<file path="src/rtl/wide_add_sequencer_pkg.sv">
// Shared definitions for the multi-precision adder: word width, FSM states and
// the word-index width helper.
package wide_add_sequencer_pkg;

  localparam int WORD_W = 32;

  typedef enum logic [1:0] {
    IDLE = 2'd0,
    RUN  = 2'd1,
    DONE = 2'd2
  } state_t;

  // A single-word build still needs a 1-bit index register.
  function automatic int idxWidth(input int nwords);
    return (nwords > 1) ? $clog2(nwords) : 1;
  endfunction

endpackage

</file>
<file path="src/rtl/wide_add_sequencer_cla.sv">
// 32-bit carry-lookahead adder: 4-bit lookahead groups with group generate/propagate
// chained between groups; exposes whole-word propagate/generate as gp/gg.
module CLA_32bit (
  input  logic [31:0] a,
  input  logic [31:0] b,
  input  logic        cin,
  output logic [31:0] sum,
  output logic        cout,
  output logic        gp,
  output logic        gg
);

  logic [31:0] p;
  logic [31:0] g;
  logic [32:0] c;
  logic [7:0]  grpP;
  logic [7:0]  grpG;

  always_comb begin
    p    = a ^ b;
    g    = a & b;
    c    = '0;
    grpP = '0;
    grpG = '0;
    gg   = 1'b0;
    c[0] = cin;
    for (int k = 0; k < 8; k++) begin
      grpP[k] = &p[4*k +: 4];
      grpG[k] = g[4*k+3] | (p[4*k+3] & g[4*k+2]) | (p[4*k+3] & p[4*k+2] & g[4*k+1])
              | (p[4*k+3] & p[4*k+2] & p[4*k+1] & g[4*k]);
      c[4*k+1] = g[4*k] | (p[4*k] & c[4*k]);
      c[4*k+2] = g[4*k+1] | (p[4*k+1] & g[4*k]) | (p[4*k+1] & p[4*k] & c[4*k]);
      c[4*k+3] = g[4*k+2] | (p[4*k+2] & g[4*k+1]) | (p[4*k+2] & p[4*k+1] & g[4*k])
               | (p[4*k+2] & p[4*k+1] & p[4*k] & c[4*k]);
      c[4*k+4] = grpG[k] | (grpP[k] & c[4*k]);
    end
    // Fold group terms LSB-first so gg is the generate of the whole word.
    for (int k = 0; k < 8; k++) begin
      gg = grpG[k] | (grpP[k] & gg);
    end
    sum  = p ^ c[31:0];
    cout = c[32];
    gp   = &grpP;
  end

endmodule

</file>
<file path="src/rtl/wide_add_sequencer.sv">
// Multi-precision adder front end: accepts a W-bit operand pair, feeds one 32-bit
// CLA a word per cycle (LSW first, carry chained) and returns sum, carry and overflow.
module wide_add_sequencer
  import wide_add_sequencer_pkg::*;
#(
  parameter  int NWORDS = 2,
  localparam int W      = WORD_W * NWORDS
) (
  input  logic         clk,
  input  logic         rst,
  input  logic         in_valid,
  output logic         in_ready,
  input  logic [W-1:0] in_a,
  input  logic [W-1:0] in_b,
  input  logic         in_cin,
  output logic         out_valid,
  input  logic         out_ready,
  output logic [W-1:0] out_sum,
  output logic         out_cout,
  output logic         out_ovf
);

  localparam int IDX_W = idxWidth(NWORDS);
  localparam logic [IDX_W-1:0] LAST_IDX = IDX_W'(NWORDS - 1);

  state_t              stateQ;
  logic [W-1:0]        aShQ, bShQ, aShD, bShD;
  logic [W-1:0]        resultQ, resultD;
  logic                carryQ;
  logic [IDX_W-1:0]    idxQ;
  logic                signAQ, signBQ;
  logic [WORD_W-1:0]   claSum;
  logic                claCout;
  logic                unusedClaGp, unusedClaGg;

  CLA_32bit uCla (
    .a    (aShQ[WORD_W-1:0]),
    .b    (bShQ[WORD_W-1:0]),
    .cin  (carryQ),
    .sum  (claSum),
    .cout (claCout),
    .gp   (unusedClaGp),
    .gg   (unusedClaGg)
  );

  assign aShD = aShQ >> WORD_W;
  assign bShD = bShQ >> WORD_W;

  // Each new word enters at the top so the LSW ends up at bit 0 after NWORDS cycles.
  generate
    if (NWORDS == 1) begin : gSingle
      assign resultD = claSum;
    end else begin : gMulti
      assign resultD = {claSum, resultQ[W-1:WORD_W]};
    end
  endgenerate

  assign out_sum = resultQ;

  always_ff @(posedge clk or posedge rst) begin
    if (rst) begin
      stateQ    <= IDLE;
      in_ready  <= 1'b1;
      out_valid <= 1'b0;
      out_cout  <= 1'b0;
      out_ovf   <= 1'b0;
      resultQ   <= '0;
      aShQ      <= '0;
      bShQ      <= '0;
      carryQ    <= 1'b0;
      idxQ      <= '0;
      signAQ    <= 1'b0;
      signBQ    <= 1'b0;
    end else begin
      case (stateQ)
        IDLE: begin
          if (in_valid) begin
            aShQ     <= in_a;
            bShQ     <= in_b;
            carryQ   <= in_cin;
            idxQ     <= '0;
            signAQ   <= in_a[W-1];
            signBQ   <= in_b[W-1];
            in_ready <= 1'b0;
            stateQ   <= RUN;
          end
        end
        RUN: begin
          resultQ <= resultD;
          carryQ  <= claCout;
          aShQ    <= aShD;
          bShQ    <= bShD;
          idxQ    <= idxQ + 1'b1;
          if (idxQ == LAST_IDX) begin
            out_cout  <= claCout;
            out_ovf   <= (signAQ == signBQ) && (claSum[WORD_W-1] != signAQ);
            out_valid <= 1'b1;
            stateQ    <= DONE;
          end
        end
        DONE: begin
          if (out_ready) begin
            out_valid <= 1'b0;
            in_ready  <= 1'b1;
            stateQ    <= IDLE;
          end
        end
        default: begin
          stateQ    <= IDLE;
          in_ready  <= 1'b1;
          out_valid <= 1'b0;
        end
      endcase
    end
  end

endmodule

</file>
<file path="config.mk">
export PLATFORM = asap7
export DESIGN_NAME = wide_add_sequencer
export DESIGN_NICKNAME = d
export VERILOG_FILES = /design/src/rtl/wide_add_sequencer_pkg.sv /design/src/rtl/wide_add_sequencer_cla.sv /design/src/rtl/wide_add_sequencer.sv
export SDC_FILE = /design/constraint.sdc
export NUM_CORES = 1
export LEC_CHECK = 0
export BUFFER_PORTS_ARGS = -buffer_cell BUFx2_ASAP7_75t_R
export CORE_ASPECT_RATIO = 0.75
export CORE_MARGIN = 1.2
export CORE_UTILIZATION = 38
export CORNER = TC
export DETAILED_ROUTE_END_ITERATION = 8
export MAX_ROUTING_LAYER = M5
export PLACE_DENSITY = 0.68
export SETUP_SLACK_MARGIN = 30.0
export SLEW_MARGIN = 20
export SYNTH_ARGS = -nofsm -noshare
export SYNTH_HDL_FRONTEND = slang
export SYNTH_SLANG_ARGS = --single-unit
</file>
<file path="constraint.sdc">
# times in ps, capacitances in fF
create_clock -name clk -period 890 [get_ports clk]
set_clock_uncertainty 15 [all_clocks]
set_input_delay 178 -clock clk [delete_from_list [all_inputs] [get_ports clk]]
set_output_delay 178 -clock clk [all_outputs]
set_load 0.5 [all_outputs]
</file>
==> results.md, run 1 <==
* Dpl cell area at 178 um2
* Overall routed net length at 3470 um
* Vias in the first global route at 9526
* Period minus WS final at 470 ps
* Layout cell share with drive strength beyond 1 at 34.4%
* Maxcap violations at 0
* Data arrival, critical path at 514 ps
* Setup TNS Final at 0 ps
* Post-Syn Area at 156 um2
* Worst path max stage delay at 101 ps
* CP delay by family, top: buffers and inverters
* Post-synthesis async set-or-reset flop share at 100%
* I/O pin count at 201
* Maximum VDD drop at 2520 uV
* Capturing element type of the critical path: flop
* DR vias at 10700
* Buf/Inv on CP at 3
* Die width at 25.8 um
* Synth Area per Inst at 0.152 um2
* PostCTS Resize Cnt at 0
* Initial DRC Count at 257
* Syn-to-layout area delta at 18.8%
* Final ANT Viol Nets at 0
* FMAX at 2130 MHz
* Leading area contributor after synthesis: DFFASRHQNx1
* Cells along the critical path: INVx2 > NAND2x1 > BUFx10 > BUFx24 > OA211x2 > AOI21x1
* Yosys top cell area share at 49.1%
* Top cells by area, synth: DFFASRHQNx1 49%, AO22x1 5.5%, AOI21x1 5.1%
* CP max FO at 77
* Slowest CP cell: INVx2
* Final setup margin at 420 ps
* CTS Sinks at 202
* GP Congestion at 0.598
* Main synth FF type: DFFASRHQNx1
* Critical Path Start Type: flop
* Worst hold path type: flop to flop
* Largest net degree at the start of global routing at 132
* Post-CTS setup buffers at 0
* FF+latch count, synth at 202
* Pre-Repair DR Iteration Count at 5
* Register area share after synthesis at 49.1%
* Post-synth cell types at 41
* YS warnings at 1
* # DRC at 0
* Die footprint at 514 um2
* Site row count at 64
* Clk Latency, worst-skew pair at 84 ps
* Final Max Slew Viols at 0
* Dpl hpwl at 2480 um
* Clock Tree Buf Depth at 3
* Final period util at 52.8%
* Worst Max-Slew Pin Slew at 214 ps
* WL/cell at 2.30 um
* Unrepaired setup endpoints after global routing: no
* Fin nets at 1522
* ANT cells at 0
* TritonCTS clock tree: built
* Rel. slew slack at 33.0%
* Most numerous cell in the Yosys netlist: DFFASRHQNx1
* DP Worst Slack at 439 ps
* Starting Density at 38.7%
* Via-to-Cell Ratio at 7.05
* Htree depth at 1
* Final setup vio count at 0
* Area of the core at 403 um2
* Global-route wire length before repair at 5300 um
* I/O Buffers at 200
* Status: finished, final reports clean
* Pwr Density at 9810 nW/um2
* Lkg Pwr at 114 nW
* Grt ovf at 0
* Synth Instances at 1024
* Post-synth top cells: 202 x DFFASRHQNx1, 167 x INVx1, 87 x NAND2x1, 75 x OA21x2, 68 x AOI21x1
* Chip height at 19.9 um
* Crit path kind: flop to flop
* CTS root buf: BUFx8
* Reg clk slew, reported paths at 16 ps
* Hold_buf cts at 0
* Final Hold Fails at 0
* Critical path data required time at 934 ps
* Design area at 185 um2
* GRT Util Overall at 10.4%
* TritonCTS Buffers at 13
[through the flow]
stage,power (mW),instances,hold slack (ps),utilization (%)
global placement,1.59,1487,43.1,44.3
CTS,1.81,1508,43.0,45.4
floorplan,1.46,1225,41.0,-
detailed placement,1.61,1487,43.5,44.3
finish,1.82,1513,42.9,45.9
global route,1.90,1513,43.7,45.9
[worst register-to-register path: cells and delay by family, from the launching register on]
kind / cells / stage delay, ps
buf+inv: 3 / 177
compound gates: 2 / 128
flops: 1 / 86
simple gates: 1 / 43
[cell usage in the layout (no fill, tap or decap), types with 3 or more instances in the layout]
cell         count
OA211x2         66
OR2x2            7
NAND2x1         87
AND4x1           3
XNOR2x2         19
AND3x1           8
AO22x1          65
AO21x1          59
AOI22x1          3
BUFx16f         11
DFFASRHQNx1    202
BUFx2          203
MAJx2           15
BUFx8            5
AOI21x1         68
NOR2x1           6
AND2x2          13
TIEHIx1        202
MAJx3            5
OR3x1            9
INVx1          165
FAx1            10
OA21x2          75
XOR2x2          28
BUFx10           3
BUFx24           4
OA22x2           5
OAI21x1          6
[cells by family (layout without fill, tap and decap cells)]
kind of cell | count (synthesis) | after routing | share of synthesized area, %
AOI/OAI and AO/OA | 361 | 361 | 26.3
xor gates and xnor gates | 49 | 49 | 5.06
adders and majority gates | 30 | 30 | 3.04
buffers and inverters | 239 | 399 | 8.27
DFF | 202 | 202 | 49.1
other | 1 | 202 | 0.0280
and+or+nand+nor | 142 | 142 | 8.19
[sequential cells by signal, summed over array words and instances, names as in the netlist]
signal / cells
aShQ: 64
stateQ: 2
out_valid: 1
carryQ: 1
out_cout: 1
bShQ: 64
in_ready: 1
out_ovf: 1
out_sum: 64
signBQ: 1
signAQ: 1
idxQ: 1
[power by group]
part           switching, mW  internal, mW  total [mW]
logic                  0.487         0.544        1.03
registers              0.122         0.464       0.586
clock network         0.0947         0.106       0.200
total                  0.704          1.11        1.82
[final timing paths]
check,slack (ps),cells past startpoint,endpoint,startpoint
worst max-delay path,420,6,bShQ[17],stateQ[0]
worst min-delay path,43,1,aShQ[0],aShQ[0]
worst max register to register,420,6,bShQ[17],stateQ[0]
worst min register to register,43,1,aShQ[0],aShQ[0]
max in group asynchronous,543,4,out_sum[59],rst
min in group asynchronous,97,2,out_sum[22],rst
[area by class of cell]
class / count / area [um2]
tie cells: 202 / 8.84
multi-input cells: 582 / 66.5
repair buffers: 211 / 17.5
flip-flops and latches: 202 / 76.6
well taps: 128 / 3.73
inverters: 167 / 7.38
clock buffers: 19 / 4.51
fillers: 2045 / 218
clock inverters: 2 / 0.219
[per-layer routing]
metal / global-route usage [%] / up-vias / wire [um]
M7: - / - / 0
M6: - / 0 / 0
M5: 2.22 / 0 / 183
M4: 2.15 / 147 / 289
M3: 13.2 / 614 / 1410
M2: 22.1 / 6010 / 1590
M1: - / 3893 / -
(Power assumes the default switching activity.)
==> run 2: changes to the inputs <==
- PLACE_DENSITY: 0.68 -> 0.66
- clock period: 890 -> 485 ps (I/O delays scaled with it)
==> results.md, run 2 (synthesized netlist as in run 1, its figures left out) <==
* Site row count at 64
* Filler cells at 2027
* Pint at 2.03 mW
* Area of the core at 403 um2
* CP max FO at 3
* Grt ovf at 0
* Clock Power Share at 11.6%
* # DRC at 0
* WL/cell at 2.34 um
* Switching part of the total power at 38.9%
* Syn-to-layout area delta at 18.5%
* CTS Sinks at 202
* Maximum VDD drop at 4460 uV
* Final Max Slew Viols at 0
* Fin nets at 1530
* Tot Pwr at 3.32 mW
* DR vias at 10800
* Rel. slew slack at 49.9%
* Crit path kind: flop to flop
* Lkg Pwr at 113 nW
* Die footprint at 514 um2
* Switching power at 1.29 mW
* GRT Util Overall at 10.6%
* TritonCTS Buffers at 13
* Final period util at 90.2%
* FMAX at 2290 MHz
* Starting Density at 38.7%
* Layout cell share with drive strength beyond 1 at 34.8%
* PostCTS Resize Cnt at 0
* Data arrival, critical path at 490 ps
* ANT cells at 0
* RR Startpoint: bShQ[0]
* Maxcap violations at 0
* Overall routed net length at 3560 um
* GP Congestion at 0.601
* Comb pwr share at 56.2%
* Pre-Repair DR Iteration Count at 4
* Post-CTS setup buffers at 0
* Final ANT Viol Nets at 0
* Htree depth at 1
* TritonCTS clock tree: built
* Reg clk slew, reported paths at 17 ps
* Worst hold path type: primary input to asynchronous set/reset pin
* Period minus WS final at 437 ps
* I/O pin count at 201
* Die width at 25.8 um
* Global-route wire length before repair at 5370 um
* Dpl hpwl at 2620 um
* Via-to-Cell Ratio at 7.07
* Largest net degree at the start of global routing at 71
* Cells on worst reg2reg path at 13
* I/O Buffers at 200
* Hold_buf cts at 0
* Most frequent cells in the layout: 202 x DFFASRHQNx1, 202 x TIEHIx1, 201 x BUFx2
* Pwr Density at 18000 nW/um2
* Critical Path Start Type: flop
* Setup TNS Final at 0 ps
* Sequential share of power at 32.2%
* Final setup vio count at 0
* FF-to-FF End: out_sum[44]
* Chip height at 19.9 um
* Vias in the first global route at 9539
* Unrepaired setup endpoints after global routing: no
* Clk Latency, worst-skew pair at 84 ps
* Initial DRC Count at 237
* Setup slack, reg-to-reg at 48 ps
* Capturing element type of the critical path: flop
* Clock Tree Buf Depth at 3
* Setup crit start: bShQ[0]
* Final Hold Fails at 0
* Status: finished, final reports clean
* CTS root buf: BUFx8
* Worst Max-Slew Pin Slew at 160 ps
* Critical path data required time at 538 ps
## run 2: cell count changes in the layout (fill, tap and decap cells not counted)
cell	before	now
BUFx8	5	3
BUFx3	2	9
BUFx16f	11	10
BUFx6f	2	9
BUFx24	4	0
BUFx2	203	201
BUFx10	3	5
INVx6	0	1
## run 2: per-layer routing
| layer | routed length [um] | track usage, % | up-vias | share of wire, % |
|---|---|---|---|---|
| M5 | 150 | 1.76 | 0 | 4.2 |
| M7 | 0 | - | - | 0 |
| M2 | 1630 | 22.3 | 6121 | 46 |
| M6 | 0 | - | 0 | 0 |
| M4 | 319 | 2.67 | 140 | 9.0 |
| M3 | 1460 | 13.6 | 584 | 41 |
| M1 | - | - | 3911 | - |
## run 2: critical path, stage by stage, from the launching register on
cell and delay (ps):
DFFASRHQNx1 65, INVx1 21, FAx1 28, MAJx2 36
NAND2x1 19, AO21x2 29, OA21x2 27, AND3x1 27
NOR2x1 15, MAJx2 31, OAI21x1 16, FAx1 47
NAND2x1 20, OA21x2 23
## run 2: power by group through the flow
stage / logic, mW / clock network [mW] / registers (mW)
after floorplan: 1.66 / 0 / 1.02
after global placement: 1.86 / 0 / 1.08
after detailed placement: 1.88 / 0 / 1.08
after CTS: 1.88 / 0.389 / 1.07
after global routing: 1.97 / 0.406 / 1.09
final: 1.87 / 0.384 / 1.07
## run 2: worst max path at each step
stage	endpoint	slack (ps)	cells past startpoint
floorplan	out_sum[44]	65	13
global placement	out_sum[44]	51	13
detailed placement	out_sum[44]	49	13
CTS	out_sum[44]	46	13
global route	out_sum[44]	30	13
finish	out_sum[44]	48	13
## run 2: stage by stage
stage / instances / hold WS, ps / util, % / area (um2) / setup WS (ps)
final: 1521 / 15.1 / 45.8 / 185 / 47.5
after floorplan: 1225 / 41.0 / - / 165 / 65.5
after CTS: 1521 / 13.1 / 45.8 / 185 / 45.9
after global placement: 1500 / 42.9 / 44.6 / 180 / 50.6
after global routing: 1521 / 12.1 / 45.8 / 185 / 30.2
after detailed placement: 1500 / 43.9 / 44.6 / 180 / 48.5
## run 2: cell type report
cell class              count  area [um2]  share of cell area [%]
clock buffers              18        4.62                    2.50
repair buffers            219        16.9                    9.14
multi-input cells         582        66.5                    36.0
inverters                 167        7.38                    3.99
flip-flops and latches    202        76.6                    41.4
clock inverters             3       0.335                   0.181
well taps                 128        3.73                    2.02
tie cells                 202        8.84                    4.78
==> run 3: changes to the inputs <==
- PLACE_DENSITY: 0.66 -> 0.57
==> results.md, run 3 (synthesized netlist as in run 1, its figures left out) <==
* DR WL M4 at 293 um
* Final setup vio count at 0
* M2 wire length at 1710 um
* ANT cells at 0
* Slowest CP cell: DFFASRHQNx1
* CTS root buf: BUFx8
* FF-to-FF End: out_sum[44]
* Starting Density at 38.7%
* # DRC at 0
* Capturing element type of the critical path: flop
* Die footprint at 514 um2
* Data arrival, critical path at 492 ps
* Sequential cell area at 76.6 um2
* FMAX at 2270 MHz
* Worst hold path type: primary input to asynchronous set/reset pin
* Status: finished, final reports clean
* Pre-Repair DR Iteration Count at 4
* Rel. slew slack at 49.9%
* Unrepaired setup endpoints after global routing: yes
* Cells on worst reg2reg path at 13
* I/O pin count at 201
* Reg clk slew, reported paths at 22 ps
* Largest net degree at the start of global routing at 98
* Final Hold Fails at 0
* Maximum VDD drop at 4150 uV
* Overall routed net length at 3530 um
* GRT Util Overall at 10.7%
* Filler cells at 2150
* Site row count at 64
* Clk Latency, worst-skew pair at 82 ps
* Final period util at 90.7%
* Fin nets at 1540
* Die width at 25.8 um
* Final Max Slew Viols at 0
* Vias in the first global route at 9485
* Worst path max stage delay at 70 ps
* Tot Pwr at 3.32 mW
* DR vias at 10700
* Via-to-Cell Ratio at 6.98
* Worst Max-Slew Pin Slew at 160 ps
* CP delay by family, top: adder cells
* GP Congestion at 0.606
* CP max FO at 3
* Maxcap violations at 0
* Final ANT Viol Nets at 0
* DP Worst Slack at 41.9 ps
* Final setup margin at 45.1 ps
* Critical path data required time at 537 ps
* Placed Cells at 1505
* Buf/Inv on CP at 1
* Clock Tree Buf Depth at 3
* Levels on crit path at 13
* Crit path kind: flop to flop
* Syn-to-layout area delta at 19.0%
* RR Startpoint: aShQ[0]
* Pwr Density at 17900 nW/um2
* Setup slack, reg-to-reg at 45 ps
* CTS Sinks at 202
* TritonCTS clock tree: built
* Dpl hpwl at 2640 um
* Critical Path Start Type: flop
* DR WL M3 at 1390 um
* Most frequent cells in the layout: 202 x DFFASRHQNx1, 202 x TIEHIx1, 202 x BUFx2
* Hold_buf cts at 0
* Area of the core at 403 um2
* Cell Count, Final, Fillers Out at 1531
* Lkg Pwr at 113 nW
* I/O Buffers at 200
* Global-route wire length before repair at 5380 um
* Grt ovf at 0
* Htree depth at 1
* Layout cell share with drive strength beyond 1 at 35.4%
* Setup TNS Final at 0 ps
* Hold_ws at 17.4 ps
* Design area at 186 um2
* Critical Path End: out_sum[44]
* Final core utilization at 46.0%
* Chip height at 19.9 um
* Period minus WS final at 440 ps
* Dpl cell area at 180 um2
* Cells along the critical path: INVx2 > FAx1 > MAJx2 > NAND2x2 > AO21x2 > OA21x2 > AND3x1 > NOR2x1 > MAJx2 > OAI21x1 > FAx1 > NAND2x1 > OA21x2
* TritonCTS Buffers at 13
* WL/cell at 2.31 um
* Setup crit start: aShQ[0]
* Initial DRC Count at 265
* Area of the multi-input gates at 66.5 um2
[run 3: final cells by class]
cell class,count,share of cell area [%]
repair buffers,229,9.67
inverters,167,3.99
well taps,128,2.01
clock inverters,4,0.157
clock buffers,17,2.29
multi-input cells,582,35.8
flip-flops and latches,202,41.3
tie cells,202,4.76
[run 3: layer usage]
metal | vias to the layer above | GRT usage [%] | part of all wire (%)
M7 | - | - | 0
M6 | 0 | - | 0
M5 | 0 | 1.64 | 3.8
M4 | 123 | 2.64 | 8.3
M3 | 550 | 13.2 | 39
M2 | 6076 | 23.1 | 49
M1 | 3931 | - | -
[run 3: how the worst min path moves through the flow]
| stage | to | slack [ps] | cells after the start |
|---|---|---|---|
| after CTS | aShQ[57] | 17 | 2 |
| after global placement | aShQ[0] | 43 | 1 |
| after floorplan | aShQ[0] | 41 | 1 |
| after detailed placement | bShQ[0] | 44 | 1 |
| final | out_sum[22] | 17 | 2 |
| after global routing | out_sum[22] | 12 | 2 |
[run 3: power breakdown]
group / leakage (nW) / switching, mW / internal (mW)
clock: 6.82 / 0.174 / 0.186
sequential: 35.6 / 0.221 / 0.850
combinational: 71.0 / 0.903 / 0.991
[run 3: worst register-to-register path: stages, from the launching register on]
cell and delay [ps]:
DFFASRHQNx1 70, INVx2 16, FAx1 27, MAJx2 42
NAND2x2 16, AO21x2 28, OA21x2 27, AND3x1 27
NOR2x1 15, MAJx2 31, OAI21x1 17, FAx1 51
NAND2x1 17, OA21x2 25
[run 3: repair_timing]
action,4_1_cts,5_1_grt
endpoints found under the setup margin,0,2
gates resized for setup,0,2
setup buffers,0,4
